===== src/rtl/keypad_pkg.sv =====
// -----------------------------------------------------------------------------
// keypad_pkg
// Shared types and helpers for the 4x4 matrix keypad scanner:
//   - scanner FSM state encoding
//   - key codes for the non-digit keys
//   - keymap(): (row index, column index) -> 4-bit key code
//   - single_low()/low_row_idx(): decode an active-low row pattern
// -----------------------------------------------------------------------------
package keypad_pkg;

  typedef enum logic [1:0] {
    SCAN     = 2'd0,
    DEBOUNCE = 2'd1,
    HELD     = 2'd2,
    RELEASE  = 2'd3
  } state_e;

  localparam logic [3:0] KEY_A    = 4'd10;
  localparam logic [3:0] KEY_B    = 4'd11;
  localparam logic [3:0] KEY_C    = 4'd12;
  localparam logic [3:0] KEY_D    = 4'd13;
  localparam logic [3:0] KEY_STAR = 4'd14;
  localparam logic [3:0] KEY_HASH = 4'd15;

  // Physical layout:
  //   row 0: 1 2 3 A
  //   row 1: 4 5 6 B
  //   row 2: 7 8 9 C
  //   row 3: * 0 # D
  function automatic logic [3:0] keymap(input logic [1:0] r, input logic [1:0] c);
    logic [3:0] code;
    code = 4'd0;
    unique case ({r, c})
      4'b00_00: code = 4'd1;
      4'b00_01: code = 4'd2;
      4'b00_10: code = 4'd3;
      4'b00_11: code = KEY_A;
      4'b01_00: code = 4'd4;
      4'b01_01: code = 4'd5;
      4'b01_10: code = 4'd6;
      4'b01_11: code = KEY_B;
      4'b10_00: code = 4'd7;
      4'b10_01: code = 4'd8;
      4'b10_10: code = 4'd9;
      4'b10_11: code = KEY_C;
      4'b11_00: code = KEY_STAR;
      4'b11_01: code = 4'd0;
      4'b11_10: code = KEY_HASH;
      4'b11_11: code = KEY_D;
      default:  code = 4'd0;
    endcase
    return code;
  endfunction

  // True when exactly one row line is pulled low. No key and multiple keys in
  // the same column both come out false, so both read as "no key".
  function automatic logic single_low(input logic [3:0] rows);
    logic hit;
    hit = 1'b0;
    unique case (rows)
      4'b1110, 4'b1101, 4'b1011, 4'b0111: hit = 1'b1;
      default:                            hit = 1'b0;
    endcase
    return hit;
  endfunction

  // Index of the low row. Only meaningful when single_low() is true.
  function automatic logic [1:0] low_row_idx(input logic [3:0] rows);
    logic [1:0] idx;
    idx = 2'd0;
    unique case (rows)
      4'b1110: idx = 2'd0;
      4'b1101: idx = 2'd1;
      4'b1011: idx = 2'd2;
      4'b0111: idx = 2'd3;
      default: idx = 2'd0;
    endcase
    return idx;
  endfunction

endpackage


===== src/rtl/keypad_tick.sv =====
// -----------------------------------------------------------------------------
// keypad_tick
// Free-running divider producing a one-cycle scan tick every SCAN_DIV clocks.
// Ports:
//   clock    - system clock
//   ClearAll - asynchronous active-low reset (counter returns to 0)
//   tick     - high for one cycle when the counter sits at SCAN_DIV-1
// -----------------------------------------------------------------------------
module keypad_tick #(
  parameter int SCAN_DIV = 50000,
  parameter int CNT_W    = 32
) (
  input  logic clock,
  input  logic ClearAll,
  output logic tick
);

  logic [CNT_W-1:0] cnt_q;
  logic [CNT_W-1:0] cnt_d;

  always_comb begin
    tick  = (cnt_q == CNT_W'(SCAN_DIV - 1));
    cnt_d = tick ? '0 : cnt_q + CNT_W'(1);
  end

  // NOTE: state is always updated with non-blocking assignments so every flop
  // samples the pre-edge value of every other flop, as real hardware does.
  always_ff @(posedge clock or negedge ClearAll) begin
    if (!ClearAll) cnt_q <= '0;
    else           cnt_q <= cnt_d;
  end

endmodule


===== src/rtl/keypad_scanner.sv =====
// -----------------------------------------------------------------------------
// keypad_scanner
// Scans a 4x4 active-low matrix keypad one column at a time, debounces the
// sampled rows and reports a single locked key to the calculator control unit.
// Ports:
//   clock      - system clock
//   ClearAll   - asynchronous active-low reset
//   row[3:0]   - keypad rows, active-low, asynchronous to clock
//   col[3:0]   - column drive, active-low, exactly one bit low at a time
//   keyPressed - code of the last accepted key (held after release)
//   trig       - high from key acceptance until the release is debounced
//   key_valid  - one-cycle strobe on the cycle keyPressed updates
// -----------------------------------------------------------------------------
module keypad_scanner
  import keypad_pkg::*;
#(
  parameter int SCAN_DIV         = 50000,
  parameter int DEBOUNCE_SAMPLES = 20,
  parameter int CNT_W            = 32
) (
  input  logic       clock,
  input  logic       ClearAll,
  input  logic [3:0] row,
  output logic [3:0] col,
  output logic [3:0] keyPressed,
  output logic       trig,
  output logic       key_valid
);

  localparam int DB_W = $clog2(DEBOUNCE_SAMPLES + 1);
  localparam logic [DB_W-1:0] DB_DONE = DB_W'(DEBOUNCE_SAMPLES);
  localparam logic [DB_W-1:0] DB_ONE  = DB_W'(1);

  logic tick;

  keypad_tick #(
    .SCAN_DIV (SCAN_DIV),
    .CNT_W    (CNT_W)
  ) u_tick (
    .clock    (clock),
    .ClearAll (ClearAll),
    .tick     (tick)
  );

  // Two-flop row synchronizer; idle (all-high) is the reset value so that a
  // freshly reset scanner sees "no key".
  logic [3:0] row_meta_q;
  logic [3:0] rs_q;

  state_e          state_q,   state_d;
  logic [1:0]      col_idx_q, col_idx_d;
  logic [DB_W-1:0] cnt_q,     cnt_d;
  logic [3:0]      pat_q,     pat_d;
  logic [3:0]      key_q,     key_d;
  logic            trig_q,    trig_d;
  logic            valid_q,   valid_d;

  // ---------------------------------------------------------------------------
  // State register
  // ---------------------------------------------------------------------------
  always_ff @(posedge clock or negedge ClearAll) begin
    if (!ClearAll) begin
      row_meta_q <= 4'hF;
      rs_q       <= 4'hF;
      state_q    <= SCAN;
      col_idx_q  <= 2'd0;
      cnt_q      <= '0;
      pat_q      <= 4'hF;
      key_q      <= 4'd0;
      trig_q     <= 1'b0;
      valid_q    <= 1'b0;
    end else begin
      row_meta_q <= row;
      rs_q       <= row_meta_q;
      state_q    <= state_d;
      col_idx_q  <= col_idx_d;
      cnt_q      <= cnt_d;
      pat_q      <= pat_d;
      key_q      <= key_d;
      trig_q     <= trig_d;
      valid_q    <= valid_d;
    end
  end

  // ---------------------------------------------------------------------------
  // Next-state logic. Nothing moves except on tick cycles; key_valid is the
  // only signal that self-clears every cycle.
  // ---------------------------------------------------------------------------
  always_comb begin
    // NOTE: every signal gets a default before the case so no path leaves it
    // unassigned, which would otherwise infer a latch.
    state_d   = state_q;
    col_idx_d = col_idx_q;
    cnt_d     = cnt_q;
    pat_d     = pat_q;
    key_d     = key_q;
    trig_d    = trig_q;
    valid_d   = 1'b0;

    if (tick) begin
      unique case (state_q)
        SCAN: begin
          if (single_low(rs_q)) begin
            // Lock onto this column; col stays put while we debounce.
            pat_d   = rs_q;
            cnt_d   = DB_ONE;
            state_d = DEBOUNCE;
          end else begin
            col_idx_d = col_idx_q + 2'd1;
          end
        end

        DEBOUNCE: begin
          if (rs_q == pat_q) begin
            if (cnt_q + DB_ONE == DB_DONE) begin
              key_d   = keymap(low_row_idx(pat_q), col_idx_q);
              trig_d  = 1'b1;
              valid_d = 1'b1;
              state_d = HELD;
            end else begin
              cnt_d = cnt_q + DB_ONE;
            end
          end else begin
            state_d   = SCAN;
            col_idx_d = col_idx_q + 2'd1;
          end
        end

        HELD: begin
          // Only the locked column is driven, so other keys are invisible here.
          if (rs_q == 4'hF) begin
            cnt_d   = DB_ONE;
            state_d = RELEASE;
          end
        end

        RELEASE: begin
          if (rs_q == 4'hF) begin
            if (cnt_q + DB_ONE == DB_DONE) begin
              trig_d    = 1'b0;
              state_d   = SCAN;
              col_idx_d = col_idx_q + 2'd1;
            end else begin
              cnt_d = cnt_q + DB_ONE;
            end
          end else begin
            // Release bounce: key is still down, no new strobe.
            state_d = HELD;
          end
        end

        default: state_d = SCAN;
      endcase
    end
  end

  // ---------------------------------------------------------------------------
  // Outputs, all straight from registers.
  // ---------------------------------------------------------------------------
  always_comb begin
    col        = ~(4'b0001 << col_idx_q);
    keyPressed = key_q;
    trig       = trig_q;
    key_valid  = valid_q;
  end

endmodule


===== config.mk =====
export PLATFORM = ihp-sg13g2
export DESIGN_NAME = keypad_scanner
export DESIGN_NICKNAME = d
export VERILOG_FILES = /design/src/rtl/keypad_pkg.sv /design/src/rtl/keypad_tick.sv /design/src/rtl/keypad_scanner.sv
export SDC_FILE = /design/constraint.sdc
export NUM_CORES = 1
export LEC_CHECK = 0
export ABC_AREA = 1
export BUFFER_PORTS_ARGS = -buffer_cell sg13g2_buf_2
export CAP_MARGIN = 20
export CORE_MARGIN = 25
export CORE_UTILIZATION = 55
export CTS_CLUSTER_SIZE = 6
export DETAILED_ROUTE_END_ITERATION = 6
export GPL_ROUTABILITY_DRIVEN = 0
export PLACE_DENSITY = 0.73
export SLEW_MARGIN = 20
export SYNTH_ARGS = -nofsm -noshare
export SYNTH_HDL_FRONTEND = slang
export SYNTH_SLANG_ARGS = --single-unit
export TNS_END_PERCENT = 10

===== constraint.sdc =====
create_clock -name clock -period 6.1 [get_ports clock]
set_clock_uncertainty 0.2 [all_clocks]
set_input_delay 0.305 -clock clock [delete_from_list [all_inputs] [get_ports clock]]
set_output_delay 0.305 -clock clock [all_outputs]
set_load 0.03 [all_outputs]

==> results of run 1 <==
-- per-stage QoR --
| stage | std cells | setup WS [ns] | cell area (um^2) |
|---|---|---|---|
| after floorplan | 302 | 3.706 | 5046 |
| after global placement | 325 | 3.497 | 5240 |
| after detailed placement | 325 | 3.353 | 5240 |
| after CTS | 353 | 3.326 | 5757 |
| after global routing | 354 | 3.052 | 5773 |
| final | 354 | 3.298 | 5773 |
-- worst max-delay path, delay by kind of cell (launching register included) --
| kind | cells | cell delay (ns) |
|---|---|---|
| flops | 1 | 0.21 |
| simple gates | 13 | 2.28 |
-- power groups by stage --
stage	Combinational (mW)	Sequential, mW	Clock, mW
floorplan	0.00249	0.527	0
CTS	0.0120	0.522	0.315
global placement	0.00953	0.527	0
finish	0.0122	0.522	0.310
global route	0.0138	0.522	0.331
detailed placement	0.00974	0.527	0
-- path summary, 6_finish.rpt --
path                                         endpoint  cells past startpoint  slack, ns                       from
min                                 rs_q[1]$_DFF_PN1_                      0     -0.003    row_meta_q[1]$_DFF_PN1_
min in group asynchronous  u_tick.cnt_q[23]$_DFF_PN0_                      2       0.37                   ClearAll
max                        u_tick.cnt_q[31]$_DFF_PN0_                     13       3.30  u_tick.cnt_q[0]$_DFF_PN0_
max reg2reg                u_tick.cnt_q[31]$_DFF_PN0_                     13       3.30  u_tick.cnt_q[0]$_DFF_PN0_
max in group asynchronous   keyPressed[3]$_DFFE_PN0P_                      5       4.60                   ClearAll
min reg2reg                         rs_q[1]$_DFF_PN1_                      0     -0.003    row_meta_q[1]$_DFF_PN1_
-- cells by family (layout without fill, tap and decap cells) --
group           Yosys count  count (layout)  share of synthesized area
xor+xnor                 23              23                    0.06616
flops                    59              59                     0.5728
compound gates           31              31                    0.05823
simple gates            135             135                     0.2345
mux                       4               4                    0.01438
buf+inv                  50             102                    0.05394
-- cells in the final DEF (no fill, tap or decap), types with 12 or more instances in the layout --
master	Yosys	final
nor3_1	15	15
a21oi_1	14	14
nor2b_1	12	12
inv_1	50	55
xnor2_1	16	16
nand2_1	33	33
dfrbpq_1	59	59
nor2_1	37	37
o21ai_1	12	12
buf_8	0	16
buf_2	0	15
nand4_1	14	14
-- sequential cells by signal (all words and copies together) (netlist names), 2 cells and up --
name          flops
pat_q             4
cnt_q             5
rs_q              4
row_meta_q        4
u_tick.cnt_q     32
col_idx_q         2
keyPressed        4
state_q           2
-- routing by layer --
layer / track usage / vias up
Metal1: - / 1135
Metal2: 0.1229 / 904
Metal3: 0.08477 / 26
Metal4: 0.0006401 / 0
Metal5: 0 / -
-- layout make-up --
class                      count  area [um^2]
inverter                      50        272.2
sequential                    59         2890
multi-input combinational    193         1883
clock inverter                 5        27.22
timing repair buffer          30        308.4
fill                         412         2849
clock buffer                  17        391.9
==> flow_metrics.py, run 1 <==
metrics = {
    "route": {
        "wl_per_cell_um": 20.40,
        "ant_nets": 0,
        "viasPerCell": 5.833,
        "wl_metal4_um": 168,
        "drtPass1Iterations": 4,
        "dr_wl_metal3_um": 3293,
        "highest_layer": "Metal4",
        "drc": 0,
        "metal2Wirelength_um": 3758,
        "wl_um": 7220,
        "num_vias": 2065,
        "drt_iter0_drc": 153,
    },
    "pwr": {
        "p_per_area_nw_per_um2": 146.2,
        "p_leak_nw": 213.4,
        "comb_power_share": 0.014,
        "clkPwrFrac": 0.367,
        "p_switching_mw": 0.1178,
        "finalPower_mw": 0.8442,
        "switching_share": 0.1395,
        "p_int_mw": 0.7262,
        "peakVddDrop_mv": 1.126,
        "pwr-share-seq": 0.619,
    },
    "worst_hold_path": {
        "hp-class": "flip-flop to flip-flop",
    },
    "worst_setup_path": {
        "cp_cell_sequence": "nand2_2 -> nor3_2 -> nand4_1 -> nor3_2 -> nand4_1 -> nor3_2 -> nand4_1 -> nor3_2 -> nand4_1 -> nor3_2 -> nand3_1 -> nand2_1 -> nand2_1",
        "cp-start-kind": "flip-flop",
        "required_ns": 6.12,
        "crit_type": "flip-flop to flip-flop",
        "slowest_stage": "nand4_1",
        "cp-end-kind": "flip-flop",
        "path_max_fanout": 6,
        "critical_path.most_common_cell": "nor3_2",
        "max_stage_delay_ns": 0.28,
        "cp.arrival_ns": 2.82,
    },
    "timing": {
        "fin_setup_tns_ns": 0,
        "setup_viol": 0,
        "holdWs_ns": -0.003246,
        "min_period_ns": 2.802,
        "timing.slew.headroom": 0.8512,
        "rsz0062_at_grt": "false",
        "hold_viol": 1,
        "period_share": 0.4594,
        "drv_fanout": 1,
        "worstMarginPinSlew_ns": 0.3732,
        "drv_slew": 0,
        "fmax_mhz": 356.8,
    },
    "clocking": {
        "cts_max_path_buffers": 2,
        "insertion_delay_ns": 0.33,
        "post-cts-setup-buffer-count": 0,
        "cts_hold_buf": 6,
        "clock-sinks": 59,
        "clk_pin_slew_ns": 0.03,
        "cts.repair.resized": 0,
        "cts_root_buf": "buf_4",
        "cts_tree": "done",
        "h-tree-depth": 4,
        "cts-buffers-inserted": 17,
    },
    "yosys": {
        "yosys.area.top_type": "dfrbpq_1",
        "postSynthAreaPerCell_um2": 16.71,
        "ys_types": 23,
        "synthesis.instances": 302,
        "synth.top_cell.area_share": 0.5728,
        "ys_seq_area_frac": 0.5728,
        "synth_common_cells": "59 x dfrbpq_1, 50 x inv_1, 37 x nor2_1",
        "ys_ff_latch": 59,
        "yosysWarnings": 1,
        "syn_area_um2": 5046,
        "yosysMostFrequentCell": "dfrbpq_1",
        "synthTopCellsByArea": "dfrbpq_1 57%, inv_1 5.4%, nor2_1 5.3%, nand2_1 4.7%, xnor2_1 4.6%",
        "synthFlopType": "dfrbpq_1",
        "syn_nets": 308,
    },
    "die": {
        "core-area_um2": 8622,
        "die_w_um": 145.8,
        "start_util": 0.5852,
        "tap_cells": 0,
        "die_y_um": 145.8,
        "ios": 16,
        "die-area_um2": 21250,
        "row_count": 24,
    },
    "outcome": {
        "violations": "hold timing, fanout limit",
        "status": "finished, violations left",
    },
    "cells_and_area": {
        "final_util": 0.6696,
        "syn_to_final_growth_pct": 14.42,
        "layout-drive-gt1-share": 0.1073,
        "nets": 357,
        "antenna_cells": 0,
    },
    "global_route": {
        "grt_usage": 0.05103,
        "overflow": 0,
        "grt_antenna_before_repair": 0,
        "first_global_vias": 2182,
        "grt_max_degree": 17,
        "grt_first_pass_wirelength_um": 12280,
    },
    "flow_run": {
        "drv_cap": 0,
    },
    "placement": {
        "port_buffers": 15,
        "hpwl_um": 5461,
    },
}
Note: power is estimated with default switching activity, not from simulation.
==> run 2, diff against run 1 <==
ABC_AREA = 0   (was 1)
clock period = 2.8 ns   (was 6.1 ns; I/O delays follow)
==> run 2 against run 1 <==
The run ends with fanout limit unresolved. Critical path type unchanged. Via count up 7.7%. Power up 120%. Sequential share of layout area down 1.9 points. First-iteration DRC count down 2.6%. Die area up 4.0%. Cell count down 4.2%. Critical path depth down 6. Largest power group unchanged.
==> flow_metrics.py, run 2 <==
metrics = {
    "outcome": {
        "status": "finished, violations left",
        "violations": "fanout limit",
    },
    "global_route": {
        "grt_antenna_before_repair": 0,
        "overflow": 0,
        "grt_first_pass_wirelength_um": 13460,
        "first_global_vias": 2160,
        "grt_usage": 0.05494,
        "grt_max_degree": 17,
    },
    "die": {
        "tap_cells": 0,
        "core-area_um2": 9253,
        "ios": 16,
        "die-area_um2": 22100,
        "die_w_um": 148.7,
        "row_count": 25,
        "start_util": 0.5786,
        "die_y_um": 148.7,
    },
    "pwr": {
        "switching_share": 0.1423,
        "p_per_area_nw_per_um2": 308.1,
        "peakVddDrop_mv": 2.033,
        "clkPwrFrac": 0.366,
        "p_leak_nw": 244.9,
        "p_switching_mw": 0.2628,
        "pwr-share-seq": 0.616,
        "comb_power_share": 0.017,
        "p_int_mw": 1.584,
    },
    "cells_and_area": {
        "syn_to_final_growth_pct": 12.00,
        "layout.cells.most_common": "dfrbpq_1",
        "nets": 342,
        "mostFrequentLayoutCells": "59 x dfrbpq_1, 31 x xnor2_1, 28 x nand2_1",
        "final_util": 0.6480,
        "reg_top3": "u_tick.cnt_q (32), cnt_q (5)",
        "layout-drive-gt1-share": 0.1062,
        "fillers": 423,
        "antenna_cells": 0,
        "regMostFlops": "u_tick.cnt_q",
        "largest_reg_flops": 32,
    },
    "timing": {
        "timing.slew.headroom": 0.8184,
        "setup_viol": 0,
        "min_period_ns": 2.194,
        "drv_slew": 0,
        "fin_setup_tns_ns": 0,
        "fmax_mhz": 455.8,
        "drv_fanout": 1,
        "rsz0062_at_grt": "false",
        "hold_viol": 0,
        "period_share": 0.7835,
        "worstMarginPinSlew_ns": 0.4553,
    },
    "clocking": {
        "h-tree-depth": 4,
        "clock-sinks": 59,
        "cts_tree": "done",
        "cts_root_buf": "buf_4",
        "cts-buffers-inserted": 17,
        "post-cts-setup-buffer-count": 0,
        "cts_max_path_buffers": 2,
        "clk_pin_slew_ns": 0.03,
        "insertion_delay_ns": 0.33,
    },
    "yosys": {
        "synthTopCellsByArea": "dfrbpq_1 54%, xnor2_1 8.4%, nand2_1 3.8%, nand3_1 2.9%, xor2_1 2.7%",
        "ys_types": 32,
        "syn_nets": 297,
        "yosys.area.top_type": "dfrbpq_1",
        "syn_area_um2": 5354,
        "synth_common_cells": "59 x dfrbpq_1, 31 x xnor2_1, 28 x nand2_1",
        "yosysWarnings": 1,
        "synthFlopType": "dfrbpq_1",
        "synth.top_cell.area_share": 0.5398,
        "yosysMostFrequentCell": "dfrbpq_1",
        "postSynthAreaPerCell_um2": 18.40,
        "synthesis.instances": 291,
        "ys_ff_latch": 59,
        "ys_seq_area_frac": 0.5398,
    },
    "placement": {
        "hpwl_um": 5815,
        "port_buffers": 15,
    },
    "worst_setup_path": {
        "cp-end-kind": "flip-flop",
        "path_max_fanout": 8,
        "max_stage_delay_ns": 0.34,
        "required_ns": 2.81,
        "crit_type": "flip-flop to flip-flop",
        "cp-start-kind": "flip-flop",
        "slowest_stage": "and4_1",
        "cp_cell_sequence": "and4_2 -> nand3_1 -> nor4_2 -> and4_1 -> buf_1 -> nand4_1 -> xnor2_1",
        "cp.arrival_ns": 2.21,
        "reg2regPathDepth": 7,
    },
    "worst_hold_path": {
        "hold_path_depth": 0,
        "hp-class": "flip-flop to flip-flop",
    },
    "route": {
        "drc": 0,
        "drt_iter0_drc": 149,
        "ant_nets": 0,
        "num_vias": 2225,
        "wl_per_cell_um": 24.01,
        "drtPass1Iterations": 4,
        "wl_um": 8141,
        "viasPerCell": 6.563,
    },
    "flow_run": {
        "drv_cap": 0,
    },
}
[run 2: final cells by class]
type	count	area (um^2)	share of cell area
timing repair buffer	38	366.5	0.06112
inverter	16	87.09	0.01452
sequential	59	2890	0.4820
multi-input combinational	204	2234	0.3725
clock buffer	17	391.9	0.06536
clock inverter	5	27.22	0.004539
[run 2: kinds of logic (layout without fill, tap and decap cells)]
| family | count (synthesis) | after routing | share of synthesized area |
|---|---|---|---|
| multiplexers | 6 | 6 | 0.02033 |
| XOR/XNOR | 41 | 41 | 0.1112 |
| flip-flops | 59 | 59 | 0.5398 |
| buffers and inverters | 28 | 76 | 0.04304 |
| AND/OR/NAND/NOR | 128 | 128 | 0.2277 |
| AO/OA/AOI/OAI | 29 | 29 | 0.05793 |
[run 2: worst max-delay path, delay by kind of cell, from the launching register on]
family | cells | cell delay (ns)
buf+inv | 1 | 0.21
xor+xnor | 1 | 0.13
simple gates | 5 | 1.28
flops | 1 | 0.24
[run 2: final timing paths]
path                                           start                    endpoint  slack, ns
setup / recovery           u_tick.cnt_q[0]$_DFF_PN0_  u_tick.cnt_q[31]$_DFF_PN0_       0.61
hold / removal               row_meta_q[0]$_DFF_PN1_           rs_q[0]$_DFF_PN1_      0.005
setup reg to reg           u_tick.cnt_q[0]$_DFF_PN0_  u_tick.cnt_q[31]$_DFF_PN0_       0.61
hold reg to reg              row_meta_q[0]$_DFF_PN1_           rs_q[0]$_DFF_PN1_      0.005
max in group asynchronous                   ClearAll  u_tick.cnt_q[11]$_DFF_PN0_       1.50
min in group asynchronous                   ClearAll     row_meta_q[0]$_DFF_PN1_       0.18
[run 2: what timing repair did]
item / 4_1_cts / 5_1_grt
hold buffers: 7 / 0
endpoints found under the hold margin: 9 / 0
gates resized for setup: 0 / 0
[run 2: power groups by stage]
stage	Sequential [mW]	Clock (mW)	Combinational, mW
after global routing	1.14	0.730	0.0352
final	1.14	0.677	0.0320
after detailed placement	1.15	0	0.0263
after CTS	1.14	0.690	0.0322
after global placement	1.15	0	0.0258
after floorplan	1.15	0	0.0109
[run 2: through the flow]
stage          area (um^2)  total power [mW]  std cells  hold slack, ns  setup slack, ns
3_5_place_dp          5463             1.176        310        -0.01578           0.6410
5_1_grt               5997             1.904        339        0.008118           0.4227
6_report              5997             1.847        339        0.005292           0.6062
2_1_floorplan         5354             1.159        291        -0.01642            1.086
3_3_place_gp          5463             1.175        310        -0.01638           0.6995
4_1_cts               5997             1.861        339        0.001088           0.5644
[run 2: metal layers]
metal | GRT usage | routed length, um
Metal3 | 0.08107 | 3312
Metal5 | 0 | 0
Metal2 | 0.1444 | 4602
Metal4 | 0.001887 | 227
==> run 3, diff against run 2 <==
CORE_UTILIZATION = 54   (was 55)
PLACE_DENSITY = 0.74   (was 0.73)
clock period = 1.8 ns   (was 2.8 ns; I/O delays follow)
==> run 3 against run 2 <==
The run ends with hold timing, fanout limit unresolved. Clock power up 55%. Routed wire length down 1.4%. Fmax up 29%. Register-to-register slack worse by 0.51 ns. Sequential power up 55%. Via count up 0.45%. Critical path depth up 1. Core utilization up 1.1 points. Power up 56%. First-iteration DRC count down 1.3%. Largest power group unchanged.
==> flow_metrics.py, run 3 (synthesis gave the netlist of run 2 again) <==
metrics = {
    "cells_and_area": {
        "layout-drive-gt1-share": 0.1211,
        "largest_reg_flops": 32,
        "layout.cells.most_common": "dfrbpq_1",
        "final_area_um2": 6158,
        "fillers": 448,
        "syn_to_final_growth_pct": 15.01,
        "reg_top3": "u_tick.cnt_q (32), cnt_q (5)",
        "regMostFlops": "u_tick.cnt_q",
        "nets": 358,
        "fin_cells": 355,
        "mostFrequentLayoutCells": "59 x dfrbpq_1, 31 x xnor2_1, 28 x nand2_1, 28 x buf_1, 21 x inv_1",
        "antenna_cells": 0,
    },
    "global_route": {
        "grt_max_degree": 17,
        "overflow": 0,
        "grt_usage": 0.05460,
        "first_global_vias": 2311,
        "grt_first_pass_wirelength_um": 13740,
        "grt_antenna_before_repair": 0,
    },
    "timing": {
        "period_share": 0.9477,
        "rsz0062_at_grt": "true",
        "timing.slew.headroom": 0.8560,
        "setup_viol": 0,
        "min_period_ns": 1.706,
        "setup_ws_ns": 0.09410,
        "holdWs_ns": -0.002410,
        "drv_fanout": 1,
        "worstMarginPinSlew_ns": 0.3610,
        "fmax_mhz": 586.2,
        "drv_slew": 0,
        "hold_viol": 1,
        "fin_setup_tns_ns": 0,
    },
    "route": {
        "wl_metal4_um": 228,
        "dr_wl_metal3_um": 3428,
        "wl_um": 8023,
        "drt_iter0_drc": 147,
        "ant_nets": 0,
        "highest_layer": "Metal4",
        "viasPerCell": 6.296,
        "drtPass1Iterations": 4,
        "metal2Wirelength_um": 4366,
        "num_vias": 2235,
        "wl_per_cell_um": 22.60,
        "drc": 0,
    },
    "pwr": {
        "peakVddDrop_mv": 4.386,
        "switching_share": 0.1428,
        "p_per_area_nw_per_um2": 467.0,
        "clkPwrFrac": 0.366,
        "pwr-share-seq": 0.616,
        "p_leak_nw": 236.1,
        "p_switching_mw": 0.4106,
        "p_int_mw": 2.465,
        "comb_power_share": 0.018,
    },
    "clocking": {
        "cts-buffers-inserted": 17,
        "cts_max_path_buffers": 2,
        "clk_pin_slew_ns": 0.03,
        "insertion_delay_ns": 0.33,
        "cts_tree": "done",
        "h-tree-depth": 4,
        "cts_root_buf": "buf_4",
        "clock-sinks": 59,
    },
    "worst_setup_path": {
        "cp.arrival_ns": 1.71,
        "cp-start-kind": "flip-flop",
        "crit_type": "flip-flop to flip-flop",
        "cp-end-kind": "flip-flop",
        "required_ns": 1.81,
        "path_max_fanout": 7,
    },
    "outcome": {
        "violations": "hold timing, fanout limit",
        "status": "finished, violations left",
    },
    "die": {
        "start_util": 0.5730,
        "ios": 16,
        "row_count": 25,
        "die-area_um2": 22370,
        "die_w_um": 149.6,
        "die_y_um": 149.6,
        "core-area_um2": 9344,
        "tap_cells": 0,
    },
    "placement": {
        "postPlaceCellArea_um2": 5568,
        "hpwl_um": 5863,
        "port_buffers": 15,
        "post-place-ws_ns": 0.08418,
        "dp.cells": 324,
    },
    "worst_hold_path": {
        "hp-class": "flip-flop to flip-flop",
    },
    "flow_run": {
        "drv_cap": 0,
    },
}
[run 3: layout make-up]
type                            count  area [um^2]  area share
Clock inverter                      5        27.22    0.004420
Sequential cell                    59         2890      0.4694
Inverter                           16        87.09     0.01414
Timing Repair Buffer               54        497.1     0.08073
Multi-Input combinational cell    204         2264      0.3677
Clock buffer                       17        391.9     0.06364
[run 3: power by group through the flow]
stage | clock network (mW) | registers [mW] | logic [mW]
2_1_floorplan | 0 | 1.79 | 0.0170
3_3_place_gp | 0 | 1.79 | 0.0397
3_5_place_dp | 0 | 1.79 | 0.0411
4_1_cts | 1.07 | 1.77 | 0.0514
5_1_grt | 1.13 | 1.77 | 0.0579
6_report | 1.05 | 1.77 | 0.0521
[run 3: critical path, cell delays in order (launching register included)]
cell	delay (ns)
dfrbpq_1	0.22
and4_2	0.22
nand3_1	0.13
nor4_2	0.16
and4_1	0.20
buf_2	0.12
buf_1	0.10
nand3_1	0.11
xnor2_1	0.12
[run 3: layer usage]
layer,GRT usage,vias to the layer above
Metal1,-,1179
Metal2,0.1373,1013
Metal3,0.08601,43
Metal4,0.001040,0
Metal5,0,-
[run 3: final timing paths]
kind / startpoint / slack (ns) / endpoint / depth (start not counted)
min: row_meta_q[3]$_DFF_PN1_ / -0.002 / rs_q[3]$_DFF_PN1_ / 0
min reg2reg: row_meta_q[3]$_DFF_PN1_ / -0.002 / rs_q[3]$_DFF_PN1_ / 0
max in group asynchronous: ClearAll / 0.74 / u_tick.cnt_q[11]$_DFF_PN0_ / 4
min in group asynchronous: ClearAll / 0.15 / u_tick.cnt_q[27]$_DFF_PN0_ / 2
max: u_tick.cnt_q[1]$_DFF_PN0_ / 0.09 / u_tick.cnt_q[29]$_DFF_PN0_ / 8
max reg2reg: u_tick.cnt_q[1]$_DFF_PN0_ / 0.09 / u_tick.cnt_q[29]$_DFF_PN0_ / 8
[run 3: through the flow]
stage	util	hold WS [ns]	total power, mW
detailed placement	0.5959	-0.01578	1.829
CTS	0.6548	0.001393	2.897
floorplan	-	-0.05916	1.803
global route	0.6590	0.005004	2.962
global placement	0.5959	-0.01529	1.827
finish	0.6590	-0.002410	2.876
[run 3: what timing repair did]
action | 4_1_cts | 5_1_grt
resized for setup | 0 | 5
hold endpoints to repair | 16 | 0
endpoints found under the setup margin | 0 | 13
hold buffers | 8 | 0
setup buffers | 0 | 1
